### src/rtl/spi_reg_frame.sv
// SPI frame/command decoder: turns received bytes into burst register writes or reads
// with address auto-increment, and drives the SPI byte interface tx with status or read data.
module spi_reg_frame #(
  parameter int         ADDR_W      = 7,
  parameter logic [7:0] STATUS_BYTE = 8'hA5,
  parameter bit         AUTO_INC    = 1'b1
) (
  input  logic              sysClk,
  input  logic              usrReset,
  input  logic              SS,
  input  logic              rxValid,
  input  logic [7:0]        rx,
  output logic [7:0]        tx,
  output logic              wr_en,
  output logic [ADDR_W-1:0] wr_addr,
  output logic [7:0]        wr_data,
  output logic              rd_en,
  output logic [ADDR_W-1:0] rd_addr,
  input  logic [7:0]        rd_data,
  output logic              frame_active,
  output logic [7:0]        byte_cnt,
  output logic              cmd_is_read
);

  typedef enum logic [1:0] {IDLE, CMD, WRITE, READ} state_e;

  localparam logic [ADDR_W-1:0] ADDR_STEP = ADDR_W'(AUTO_INC);

  state_e            state_q, state_d;
  logic [ADDR_W-1:0] addr_q, addr_d;
  logic [7:0]        tx_q, tx_d;
  logic              wr_en_q, wr_en_d;
  logic [ADDR_W-1:0] wr_addr_q, wr_addr_d;
  logic [7:0]        wr_data_q, wr_data_d;
  logic              rd_en_q, rd_en_d;
  logic [ADDR_W-1:0] rd_addr_q, rd_addr_d;
  logic              rd_pend_q;
  logic              frame_q, frame_d;
  logic [7:0]        cnt_q, cnt_d;
  logic              cmd_rd_q, cmd_rd_d;

  logic ss_meta_q, ss_sync_q, ss_act_prev_q;
  logic ss_act, ss_rise;
  logic [ADDR_W-1:0] rx_addr;

  // Synchronizer flops carry no reset so a held-low SS cannot fake a fresh edge after reset.
  always_ff @(posedge sysClk) begin
    ss_meta_q <= SS;
    ss_sync_q <= ss_meta_q;
  end

  // Edge-detect history resets to "active" so only a genuine high->low SS starts a frame.
  always_ff @(posedge sysClk) begin
    if (usrReset) ss_act_prev_q <= 1'b1;
    else          ss_act_prev_q <= ss_act;
  end

  assign ss_act  = ~ss_sync_q;
  assign ss_rise = ss_act & ~ss_act_prev_q;
  assign rx_addr = rx[ADDR_W-1:0];

  always_comb begin
    state_d   = state_q;
    addr_d    = addr_q;
    tx_d      = tx_q;
    wr_en_d   = 1'b0;
    wr_addr_d = wr_addr_q;
    wr_data_d = wr_data_q;
    rd_en_d   = 1'b0;
    rd_addr_d = rd_addr_q;
    frame_d   = frame_q;
    cnt_d     = cnt_q;
    cmd_rd_d  = cmd_rd_q;

    if (state_q != IDLE && rxValid && cnt_q != 8'hFF) cnt_d = cnt_q + 8'd1;

    case (state_q)
      IDLE: begin
        if (ss_rise) begin
          state_d = CMD;
          cnt_d   = 8'd0;
          tx_d    = STATUS_BYTE;
          frame_d = 1'b1;
        end
      end
      CMD: begin
        if (rxValid) begin
          cmd_rd_d = rx[7];
          if (rx[7]) begin
            // Prefetch the first register so it is ready for data byte 1.
            rd_en_d   = 1'b1;
            rd_addr_d = rx_addr;
            addr_d    = rx_addr + ADDR_STEP;
            state_d   = READ;
          end else begin
            addr_d  = rx_addr;
            tx_d    = 8'h00;
            state_d = WRITE;
          end
        end
      end
      WRITE: begin
        if (rxValid) begin
          wr_en_d   = 1'b1;
          wr_addr_d = addr_q;
          wr_data_d = rx;
          addr_d    = addr_q + ADDR_STEP;
        end
      end
      READ: begin
        if (rd_pend_q) tx_d = rd_data;
        if (rxValid) begin
          rd_en_d   = 1'b1;
          rd_addr_d = addr_q;
          addr_d    = addr_q + ADDR_STEP;
        end
      end
      default: state_d = IDLE;
    endcase

    // Frame end wins over everything except the strobe for a byte arriving this cycle.
    if (state_q != IDLE && !ss_act) begin
      state_d = IDLE;
      frame_d = 1'b0;
      tx_d    = STATUS_BYTE;
    end
  end

  always_ff @(posedge sysClk) begin
    if (usrReset) begin
      state_q   <= IDLE;
      addr_q    <= '0;
      tx_q      <= STATUS_BYTE;
      wr_en_q   <= 1'b0;
      wr_addr_q <= '0;
      wr_data_q <= 8'h00;
      rd_en_q   <= 1'b0;
      rd_addr_q <= '0;
      rd_pend_q <= 1'b0;
      frame_q   <= 1'b0;
      cnt_q     <= 8'h00;
      cmd_rd_q  <= 1'b0;
    end else begin
      state_q   <= state_d;
      addr_q    <= addr_d;
      tx_q      <= tx_d;
      wr_en_q   <= wr_en_d;
      wr_addr_q <= wr_addr_d;
      wr_data_q <= wr_data_d;
      rd_en_q   <= rd_en_d;
      rd_addr_q <= rd_addr_d;
      rd_pend_q <= rd_en_q;
      frame_q   <= frame_d;
      cnt_q     <= cnt_d;
      cmd_rd_q  <= cmd_rd_d;
    end
  end

  assign tx           = tx_q;
  assign wr_en        = wr_en_q;
  assign wr_addr      = wr_addr_q;
  assign wr_data      = wr_data_q;
  assign rd_en        = rd_en_q;
  assign rd_addr      = rd_addr_q;
  assign frame_active = frame_q;
  assign byte_cnt     = cnt_q;
  assign cmd_is_read  = cmd_rd_q;

endmodule

### config.mk
export PLATFORM = asap7
export DESIGN_NAME = spi_reg_frame
export DESIGN_NICKNAME = d
export VERILOG_FILES = /design/src/rtl/spi_reg_frame.sv
export SDC_FILE = /design/constraint.sdc
export NUM_CORES = 1
export LEC_CHECK = 0
export BUFFER_PORTS_ARGS = -buffer_cell BUFx2_ASAP7_75t_R
export CAP_MARGIN = 10
export CORE_MARGIN = 1.5
export CORE_UTILIZATION = 55
export CORNER = WC
export DETAILED_ROUTE_END_ITERATION = 16
export PLACE_DENSITY_LB_ADDON = 0.1
export REMOVE_ABC_BUFFERS = 1
export SYNTH_ARGS = -nofsm -noshare
export SYNTH_HDL_FRONTEND = slang
export SYNTH_SLANG_ARGS = --single-unit
### constraint.sdc
# times in ps, capacitances in fF
create_clock -name sysClk -period 477 [get_ports sysClk]
set_input_delay 0 -clock sysClk [delete_from_list [all_inputs] [get_ports sysClk]]
set_output_delay 0 -clock sysClk [all_outputs]
set_load 0.5 [all_outputs]
==> flow_summary.yaml, run 1 <==
outcome:
  status: "completed"
clocking:
  cts_max_level: 2
  cts_hold_buf: 36
  cts.sinks: 55
  clock_tree.root_cell: "BUFx2"
  clock_latency_ps: 88
  cts_tree: "built"
  cts_buffers: 5
  cts_buffer_depth: 2
  clkTransAtPathRegs_ps: 74
  cts.repair.resized: 0
  cts_setup_buffers: 0
timing:
  rsz0062_at_grt: "no"
  finalClockSkew_ps: 9.30
  min_period_ps: 429
  maxSlewViolCount: 0
  relSlewSlack_pct: 57.1
  worstMarginPinSlew_ps: 137
  max_freq_mhz: 2330
  hold_viol: 0
  fin_crit_sh_pct: 89.9
  setup_viol: 0
  fin_tns_setup_ps: 0
  whs_ps: 4.36
die:
  dieArea_um2: 143
  chipWidth_um: 12.0
  fp.dieH_um: 12.0
  initial_core_util_pct: 57.3
  core_um2: 77.0
  io_pins: 62
  row_count: 32
critical_path:
  critPathKind: "flop to flop"
  path_max_fanout: 19
  required_ps: 545
  reg2reg_slack_ps: 48
  arrival_ps: 496
  cp-end-kind: "flop"
  reg2regPathDepth: 5
  r2r-end: "wr_data[5]"
  crit_path_start_kind: "flop"
  reg2reg_from: "state_q[0]"
power:
  combPwrFrac_pct: 15.6
  max-vdd-ir-drop_mv: 1.31
  p_leak_nw: 671
  power.density_nw_per_um2: 3770
  switching_share_pct: 25.6
  clockPowerShare_pct: 25.4
  seqPwrFrac_pct: 59.0
  switching_power_mw: 0.0490
  internal_power_mw: 0.142
place:
  portBuffers: 61
  place_congestion: 0.535
  placed_cell_area_um2: 47.0
  dp.cells: 447
  dpl.hpwl_um: 579
synthesis:
  synth-main-ff-cell: "DFFHQNx1"
  yosysWarnings: 1
  synth.distinct_cells: 35
  syn_area_um2: 44.1
  yosysMostFrequentCell: "INVx1"
  syn_area_per_cell_um2: 0.120
  synth_top_area_cell: "DFFHQNx1"
  synth_top_area_share_pct: 36.4
  synth_cells: 367
  synth_common_cells: "66 x INVx1, 55 x DFFHQNx1, 45 x BUFx2"
  synth-seq-cells: 55
  async_flop_share_pct: 0
  synth-seq-area-share_pct: 36.4
  synth_area_leaders: "DFFHQNx1 36%, OA211x2 11%, BUFx2 7.4%"
detailed_routing:
  wire_per_inst_um: 1.68
  wl_m4_um: 65
  routed_wl_um: 837
  vias: 3185
  m2Wirelength_um: 340
  drc: 0
  detail-route-antenna-nets: 0
  m3_wirelength_um: 398
  dr.pass1.iters: 4
  dr.first_iter.drc_count: 89
  viasPerCell: 6.40
global_routing:
  m3_usage_pct: 14.3
  grt_pass1_wl_um: 1340
  grt_util_m2_pct: 16.2
  grtUsagem4_pct: 2.66
  grt_util_all_layers_pct: 7.22
  grt_busiest_layer: "M2"
  grt_max_degree: 27
  grt_overflow: 0
  grt_pass1_vias: 2930
layout:
  diodes: 0
  drive_above_1_share_pct: 46.8
  areaGrowthSynthToFinish_pct: 15.1
  final_util_pct: 65.9
  fillerInstances: 448
  nets: 453
  fin_cells: 498
  fin_area_um2: 50.8
min_path:
  holdPathEnd: "tx[3]"
  whs_path_depth: 6
  min_from: "rd_data[3]"
  hold_path_class: "input pin to flop"
run:
  cap_violations: 0
## cell type report
class	instances	area, µm²	area share (%)
inverter	67	2.95	5.80
multi-input combinational	193	21.0	41.4
tap	64	1.87	3.68
clock buffer	8	0.671	1.32
sequential	55	16.0	31.6
timing repair buffer	111	8.21	16.2
## sequential cells by signal (all words and copies together), names as in the netlist, 2 cells and up
register  cells
addr_q        7
byte_cnt      8
rd_addr       7
state_q       2
tx            8
wr_addr       7
wr_data       8
## critical path, cell delays in order (launching register included)
cell	delay, ps
DFFHQNx1	148
INVx2	52
OR3x1	57
BUFx2	69
NAND2x1	31
OA211x2	43
## worst max path at each step
| stage | startpoint | end | slack [ps] | cells past startpoint |
|---|---|---|---|---|
| after global routing | state_q[0] | wr_data[5] | 32 | 5 |
| after floorplan | state_q[0] | wr_addr[0] | -19 | 4 |
| final | state_q[0] | wr_data[5] | 48 | 5 |
| after global placement | state_q[0] | wr_addr[6] | 78 | 5 |
| after CTS | state_q[0] | wr_data[5] | 52 | 5 |
| after detailed placement | state_q[0] | wr_addr[3] | 66 | 5 |
## cell families (layout without fill, tap and decap cells)
family / after synthesis / count (layout) / share of synthesized area (%)
buffers and inverters: 119 / 186 / 16.0
xor gates and xnor gates: 6 / 6 / 2.18
DFF: 55 / 55 / 36.4
AOI/OAI and AO/OA: 88 / 88 / 24.7
and+or+nand+nor: 99 / 99 / 20.8
## placed cells by master (no fill, tap or decap)
| master | count |
|---|---|
| NAND2x1 | 36 |
| BUFx4f | 2 |
| AND2x2 | 8 |
| OR5x1 | 3 |
| OR4x1 | 9 |
| AO31x2 | 2 |
| INVx1 | 66 |
| XNOR2x2 | 2 |
| AOI221x1 | 3 |
| AOI21x1 | 3 |
| NOR2x2 | 1 |
| INVx2 | 1 |
| NAND3x1 | 1 |
| DFFHQNx1 | 55 |
| OA211x2 | 42 |
| OA21x2 | 13 |
| AO211x2 | 3 |
| BUFx6f | 1 |
| XOR2x2 | 4 |
| AND4x1 | 1 |
| AO21x1 | 9 |
| BUFx2 | 115 |
| OR3x1 | 13 |
| NAND2x2 | 1 |
| OR4x2 | 1 |
| OR2x4 | 1 |
| AND3x1 | 10 |
| NOR2x1 | 9 |
| OA31x2 | 1 |
| AOI211x1 | 2 |
| OAI22x1 | 1 |
| BUFx5 | 1 |
| OAI21x1 | 9 |
| OR2x2 | 4 |
| AND5x1 | 1 |
## power by group through the flow
| stage | clock network, mW | logic (mW) | registers [mW] |
|---|---|---|---|
| CTS | 0.0491 | 0.0290 | 0.113 |
| floorplan | 0 | 0.0158 | 0.118 |
| finish | 0.0486 | 0.0298 | 0.113 |
| global route | 0.0521 | 0.0315 | 0.113 |
| detailed placement | 0 | 0.0251 | 0.117 |
| global placement | 0 | 0.0249 | 0.117 |
## per-layer routing
layer | vias up | share of wire [%]
M7 | - | 0
M6 | 0 | 0
M5 | 0 | 3.8
M4 | 34 | 7.8
M3 | 139 | 48
M2 | 1696 | 41
M1 | 1316 | -
## through the flow
| stage | total power, mW | setup WS, ps |
|---|---|---|
| after floorplan | 0.134 | -19.4 |
| after global placement | 0.142 | 78.1 |
| after detailed placement | 0.142 | 66.1 |
| after CTS | 0.191 | 51.6 |
| after global routing | 0.197 | 32.0 |
| final | 0.191 | 48.4 |
No activity file was read; power rests on OpenSTA's default activity.
==> inputs of run 2 (changes only) <==
--- a/config.mk
+++ b/config.mk
@@ -8,11 +8,12 @@
 export BUFFER_PORTS_ARGS = -buffer_cell BUFx2_ASAP7_75t_R
 export CAP_MARGIN = 10
 export CORE_MARGIN = 1.5
-export CORE_UTILIZATION = 55
+export CORE_UTILIZATION = 51
 export CORNER = WC
 export DETAILED_ROUTE_END_ITERATION = 16
 export PLACE_DENSITY_LB_ADDON = 0.1
 export REMOVE_ABC_BUFFERS = 1
+export SKIP_CTS_REPAIR_TIMING = 1
 export SYNTH_ARGS = -nofsm -noshare
 export SYNTH_HDL_FRONTEND = slang
 export SYNTH_SLANG_ARGS = --single-unit
==> constraint.sdc (replaced) <==
# times in ps, capacitances in fF
create_clock -name sysClk -period 360 [get_ports sysClk]
set_input_delay 0 -clock sysClk [delete_from_list [all_inputs] [get_ports sysClk]]
set_output_delay 0 -clock sysClk [all_outputs]
set_load 0.5 [all_outputs]
==> run 2 against run 1 <==
Compared with the run above: the run now ends with negative setup slack unresolved; critical endpoint is now rd_addr[4]; first-iteration DRC count down 11%; critical path depth unchanged; via count up 2.8%; combinational power up 44%; fmax up 15%; hold slack better by 2.9 ps; highest routed layer unchanged; die area up 5.8%; cell count up 6.8%.
==> flow_summary.yaml, run 2 (same netlist as run 1, synthesis figures left out) <==
timing:
  worstMarginPinSlew_ps: 136
  maxSlewViolCount: 0
  max_freq_mhz: 2690
  min_period_ps: 372
  fin_tns_setup_ps: -90.5
  finalClockSkew_ps: 13.6
  setup_viol: 13
  fin_crit_sh_pct: 103
  rsz0062_at_grt: "yes"
  whs_ps: 7.27
  relSlewSlack_pct: 57.4
  hold_viol: 0
  worst_slack_ps: -12.1
die:
  row_count: 34
  fp.dieH_um: 12.3
  initial_core_util_pct: 51.7
  core_um2: 85.3
  chipWidth_um: 12.3
  dieArea_um2: 151
  io_pins: 62
critical_path:
  reg2reg_from: "state_q[0]"
  reg2reg_slack_ps: -12
  critPathCapture: "rd_addr[4]"
  required_ps: 425
  path_max_fanout: 15
  critPathKind: "flop to flop"
  cp-end-kind: "flop"
  arrival_ps: 438
  reg2regPathDepth: 5
  crit_path_start: "state_q[0]"
  r2r-end: "rd_addr[4]"
  crit_path_start_kind: "flop"
clocking:
  cts_max_level: 2
  cts_tree: "built"
  cts.sinks: 55
  clkTransAtPathRegs_ps: 81
  cts_buffer_depth: 2
  clock_tree.root_cell: "BUFx2"
  cts_buffers: 5
  clock_latency_ps: 92
layout:
  fin_cells: 532
  diodes: 0
  fillerInstances: 488
  nets: 483
  fin_area_um2: 53.5
  drive_above_1_share_pct: 51.1
  mostFrequentLayoutCell: "BUFx2"
  areaGrowthSynthToFinish_pct: 21.3
  mostFrequentLayoutCells: "134 x BUFx2, 65 x INVx1, 54 x DFFHQNx1, 42 x OA211x2, 35 x NAND2x1"
place:
  portBuffers: 61
  place_congestion: 0.548
  dpl.hpwl_um: 613
  dp.cells: 478
  placed_cell_area_um2: 49.2
global_routing:
  grt_max_degree: 27
  grt_pass1_vias: 3043
  grt_util_all_layers_pct: 6.72
  grt_pass1_wl_um: 1370
  grt_overflow: 0
power:
  power.density_nw_per_um2: 4890
  max-vdd-ir-drop_mv: 2.16
  p_leak_nw: 731
min_path:
  hold_path_class: "input pin to flop"
detailed_routing:
  drc: 0
  dr.first_iter.drc_count: 79
  routed_wl_um: 855
  viasPerCell: 6.15
  detail-route-antenna-nets: 0
  vias: 3273
  wire_per_inst_um: 1.61
  dr.pass1.iters: 4
run:
  cap_violations: 0
outcome:
  status: "complete, but fails checks"
  violations: "negative setup slack"
==> run 2: cell count changes in the layout (fill, tap and decap cells not counted), sizes merged <==
cell  delta
BUF     +29
INV      +1
==> run 2: worst min-delay path by stage <==
stage | to | slack, ps | from | cells past startpoint
2_1_floorplan | ss_meta_q | -16 | SS | 0
3_3_place_gp | ss_meta_q | 9 | SS | 1
3_5_place_dp | ss_meta_q | 9 | SS | 1
4_1_cts | ss_meta_q | -101 | SS | 1
5_1_grt | wr_data[3] | 0.3 | rx[3] | 4
6_report | wr_data[3] | 7 | rx[3] | 4
==> run 2: where the power goes <==
group	total (mW)	leakage, nW	switching, mW	internal [mW]
sequential	0.149	145	0.00244	0.147
combinational	0.0428	574	0.0199	0.0224
clock	0.0700	11.9	0.0445	0.0254
==> run 2: layout make-up <==
class	instances	area [µm²]	share of cell area (%)
inverter	67	2.96	5.53
multi-input combinational	193	21.1	39.4
clock buffer	7	0.685	1.28
timing repair buffer	141	10.7	19.9
sequential	55	16.1	30.0
clock inverter	1	0.0729	0.136
tap	68	1.98	3.70
==> run 2: metrics by stage <==
step | utilization, % | total power, mW | worst slack, ps
3_5_place_dp | 57.7 | 0.191 | -7.47
6_report | 62.8 | 0.262 | -12.1
3_3_place_gp | 57.7 | 0.191 | -3.10
4_1_cts | 58.6 | 0.256 | -23.4
5_1_grt | 62.8 | 0.270 | -22.3
2_1_floorplan | - | 0.177 | -136
==> run 2: worst max-delay path, stage by stage, from the launching register on <==
cell and delay, ps:
DFFHQNx2 132, BUFx3 45, BUFx4f 30, AO211x2 68, NAND2x1 27, OA211x2 42
==> run 2: metal layers <==
| metal | vias up | track usage [%] | routed length, µm | share of wire, % |
|---|---|---|---|---|
| M2 | 1723 | 14.9 | 345 | 40 |
| M3 | 136 | 13.3 | 405 | 47 |
| M5 | 0 | 1.93 | 33 | 3.9 |
| M1 | 1376 | - | - | - |
| M4 | 38 | 2.57 | 69 | 8.1 |
| M6 | 0 | 0 | 0 | 0 |
| M7 | - | 0 | 0 | 0 |
==> inputs of run 3 (changes only) <==
--- a/config.mk
+++ b/config.mk
@@ -5,10 +5,11 @@
 export SDC_FILE = /design/constraint.sdc
 export NUM_CORES = 1
 export LEC_CHECK = 0
+export ABC_AREA = 1
 export BUFFER_PORTS_ARGS = -buffer_cell BUFx2_ASAP7_75t_R
 export CAP_MARGIN = 10
 export CORE_MARGIN = 1.5
-export CORE_UTILIZATION = 51
+export CORE_UTILIZATION = 50
 export CORNER = WC
 export DETAILED_ROUTE_END_ITERATION = 16
 export PLACE_DENSITY_LB_ADDON = 0.1
==> run 3 against run 2 <==
Compared with the run above: the run still ends with negative setup slack unresolved; first-iteration DRC count down 8.9%; synthesized cell count is 11% lower; fmax fell by 0.20%; non-clock buffer count grew 11; clock power down 9.7%; critical path depth increased by 1; via count fell by 3.4%; die area fell by 6.0%; area after synthesis fell by 9.7%; utilization rose by 5.7 points; total power up 1.6%; critical path type unchanged; critical endpoint is now byte_cnt[2]; largest cell class unchanged.
==> flow_summary.yaml, run 3 <==
synthesis:
  synth_area_leaders: "DFFHQNx1 40%, OA21x2 12%, AO21x1 7.9%"
  synth.distinct_cells: 28
  synth-seq-area-share_pct: 40.3
  synth_top_area_cell: "DFFHQNx1"
  synth_cells: 327
  synth-seq-cells: 55
  syn_area_um2: 39.8
  synth_comb_area_leader: "compound AO/OA/AOI/OAI gates"
  async_flop_share_pct: 0
  synth_compound_area_share_pct: 28.4
  synth-main-ff-cell: "DFFHQNx1"
  yosysMostFrequentCell: "INVx1"
  syn_area_per_cell_um2: 0.122
  yosys.area_share.adder_pct: 0
  yosysWarnings: 1
  synth_xor_area_share_pct: 0
  synth_top_area_share_pct: 40.3
  synth-simple-area-share_pct: 20.0
  synth_common_cells: "64 x INVx1, 55 x DFFHQNx1, 47 x OA21x2"
place:
  portBuffers: 61
  dpl.hpwl_um: 602
  place_congestion: 0.536
power:
  switching_power_mw: 0.0712
  combPwrFrac_pct: 19.3
  p_leak_nw: 740
  power.density_nw_per_um2: 5050
  internal_power_mw: 0.194
  clockPowerShare_pct: 23.7
  switching_share_pct: 26.7
  seqPwrFrac_pct: 57.0
  max-vdd-ir-drop_mv: 1.57
timing:
  min_period_ps: 373
  setup_viol: 11
  maxSlewViolCount: 0
  finalClockSkew_ps: 9.40
  hold_viol: 0
  fin_tns_setup_ps: -51.7
  worstMarginPinSlew_ps: 152
  fin_crit_sh_pct: 104
  max_freq_mhz: 2680
  relSlewSlack_pct: 52.6
  rsz0062_at_grt: "yes"
  whs_ps: 6.98
  worst_slack_ps: -12.8
die:
  fp.dieH_um: 11.9
  core_um2: 77.0
  dieArea_um2: 142
  io_pins: 62
  chipWidth_um: 11.9
  row_count: 32
  initial_core_util_pct: 51.7
global_routing:
  grt_pass1_vias: 2786
  grt_overflow: 0
  grt_util_all_layers_pct: 6.77
  grt_max_degree: 28
  grt_pass1_wl_um: 1250
critical_path:
  required_ps: 427
  critPathKind: "flop to flop"
  cp_common_cell: "AO21x1"
  cpPeakStageDelay_ps: 123
  path_max_fanout: 5
  critPathBufInv: 2
  arrival_ps: 440
  cp_slowest_cell: "DFFHQNx1"
  cp-end-kind: "flop"
  crit_chain: "BUFx3 > AO21x2 > AO21x1 > INVx2 > AO21x1 > AND3x1"
  crit_path_start_kind: "flop"
  cp_top_family: "compound AO/OA/AOI/OAI gates"
detailed_routing:
  vias: 3163
  viasPerCell: 5.87
  m3_wirelength_um: 393
  wl_m4_um: 72
  routed_wl_um: 841
  m2Wirelength_um: 342
  drc: 0
  wire_per_inst_um: 1.56
  dr.first_iter.drc_count: 72
  dr.pass1.iters: 2
  detail-route-antenna-nets: 0
clocking:
  clkTransAtPathRegs_ps: 74
  cts_tree: "built"
  cts_max_level: 2
  cts_buffer_depth: 2
  clock_latency_ps: 89
  cts_buffers: 5
  cts.sinks: 55
  clock_tree.root_cell: "BUFx2"
layout:
  mostFrequentLayoutCells: "149 x BUFx2, 63 x INVx1, 55 x DFFHQNx1, 47 x OA21x2, 35 x AO21x1"
  mostFrequentLayoutCell: "BUFx2"
  nets: 494
  areaGrowthSynthToFinish_pct: 32.3
  drive_above_1_share_pct: 49.9
  fillerInstances: 438
  diodes: 0
outcome:
  violations: "negative setup slack"
  status: "complete, but fails checks"
min_path:
  hold_path_class: "input pin to flop"
run:
  cap_violations: 0
[run 3: metrics by stage]
| step | instances | area (µm²) | total power [mW] | util [%] | setup WS (ps) |
|---|---|---|---|---|---|
| finish | 539 | 52.7 | 0.266 | 68.4 | -12.8 |
| global route | 539 | 52.7 | 0.274 | 68.4 | -18.8 |
| CTS | 481 | 48.2 | 0.259 | 62.6 | -32.6 |
| detailed placement | 473 | 47.6 | 0.200 | 61.8 | -20.1 |
| global placement | 473 | 47.6 | 0.199 | 61.8 | -12.2 |
| floorplan | 314 | 38.5 | 0.183 | - | -71.9 |
[run 3: area by class of cell]
cell class / count / area (µm²) / area share, %
multi-input cells: 190 / 19.4 / 36.9
clock buffers: 7 / 0.554 / 1.05
well taps: 64 / 1.87 / 3.54
flip-flops and latches: 55 / 16.0 / 30.4
clock inverters: 1 / 0.102 / 0.194
repair buffers: 152 / 11.4 / 21.7
inverters: 70 / 3.25 / 6.17
[run 3: path summary, 6_finish.rpt]
kind,start,end,slack [ps],depth (start not counted)
worst min-delay path,rx[7],wr_data[7],7,4
worst max register to register,state_q[0],byte_cnt[2],-13,6
worst max-delay path,state_q[0],byte_cnt[2],-13,6
worst min register to register,ss_meta_q,ss_sync_q,62,1
[run 3: power groups by stage]
| stage | clock (mW) | sequential [mW] | combinational (mW) |
|---|---|---|---|
| after global placement | 0 | 0.157 | 0.0419 |
| final | 0.0632 | 0.152 | 0.0513 |
| after detailed placement | 0 | 0.158 | 0.0423 |
| after global routing | 0.0678 | 0.152 | 0.0543 |
| after floorplan | 0 | 0.158 | 0.0254 |
| after CTS | 0.0646 | 0.152 | 0.0424 |
[run 3: cell families after synthesis]
group / Yosys count
AO/OA/AOI/OAI: 109
AND/OR/NAND/NOR: 80
flip-flops: 55
buffers and inverters: 83
[run 3: worst reg2reg max path, delay by kind of cell, from the launching register on]
family          cells  stage delay [ps]
simple gates        1               35
compound gates      3              127
buf+inv             2               68
flops               1              123
[run 3: per-layer routing]
metal  vias up  share of wire [%]  GRT usage [%]
M1        1338                  -              -
M2        1645                 41           14.6
M3         143                 47           13.6
M4          37                8.6           3.02
M5           0                3.9           1.69
M6           0                  0              0
M7           -                  0              0
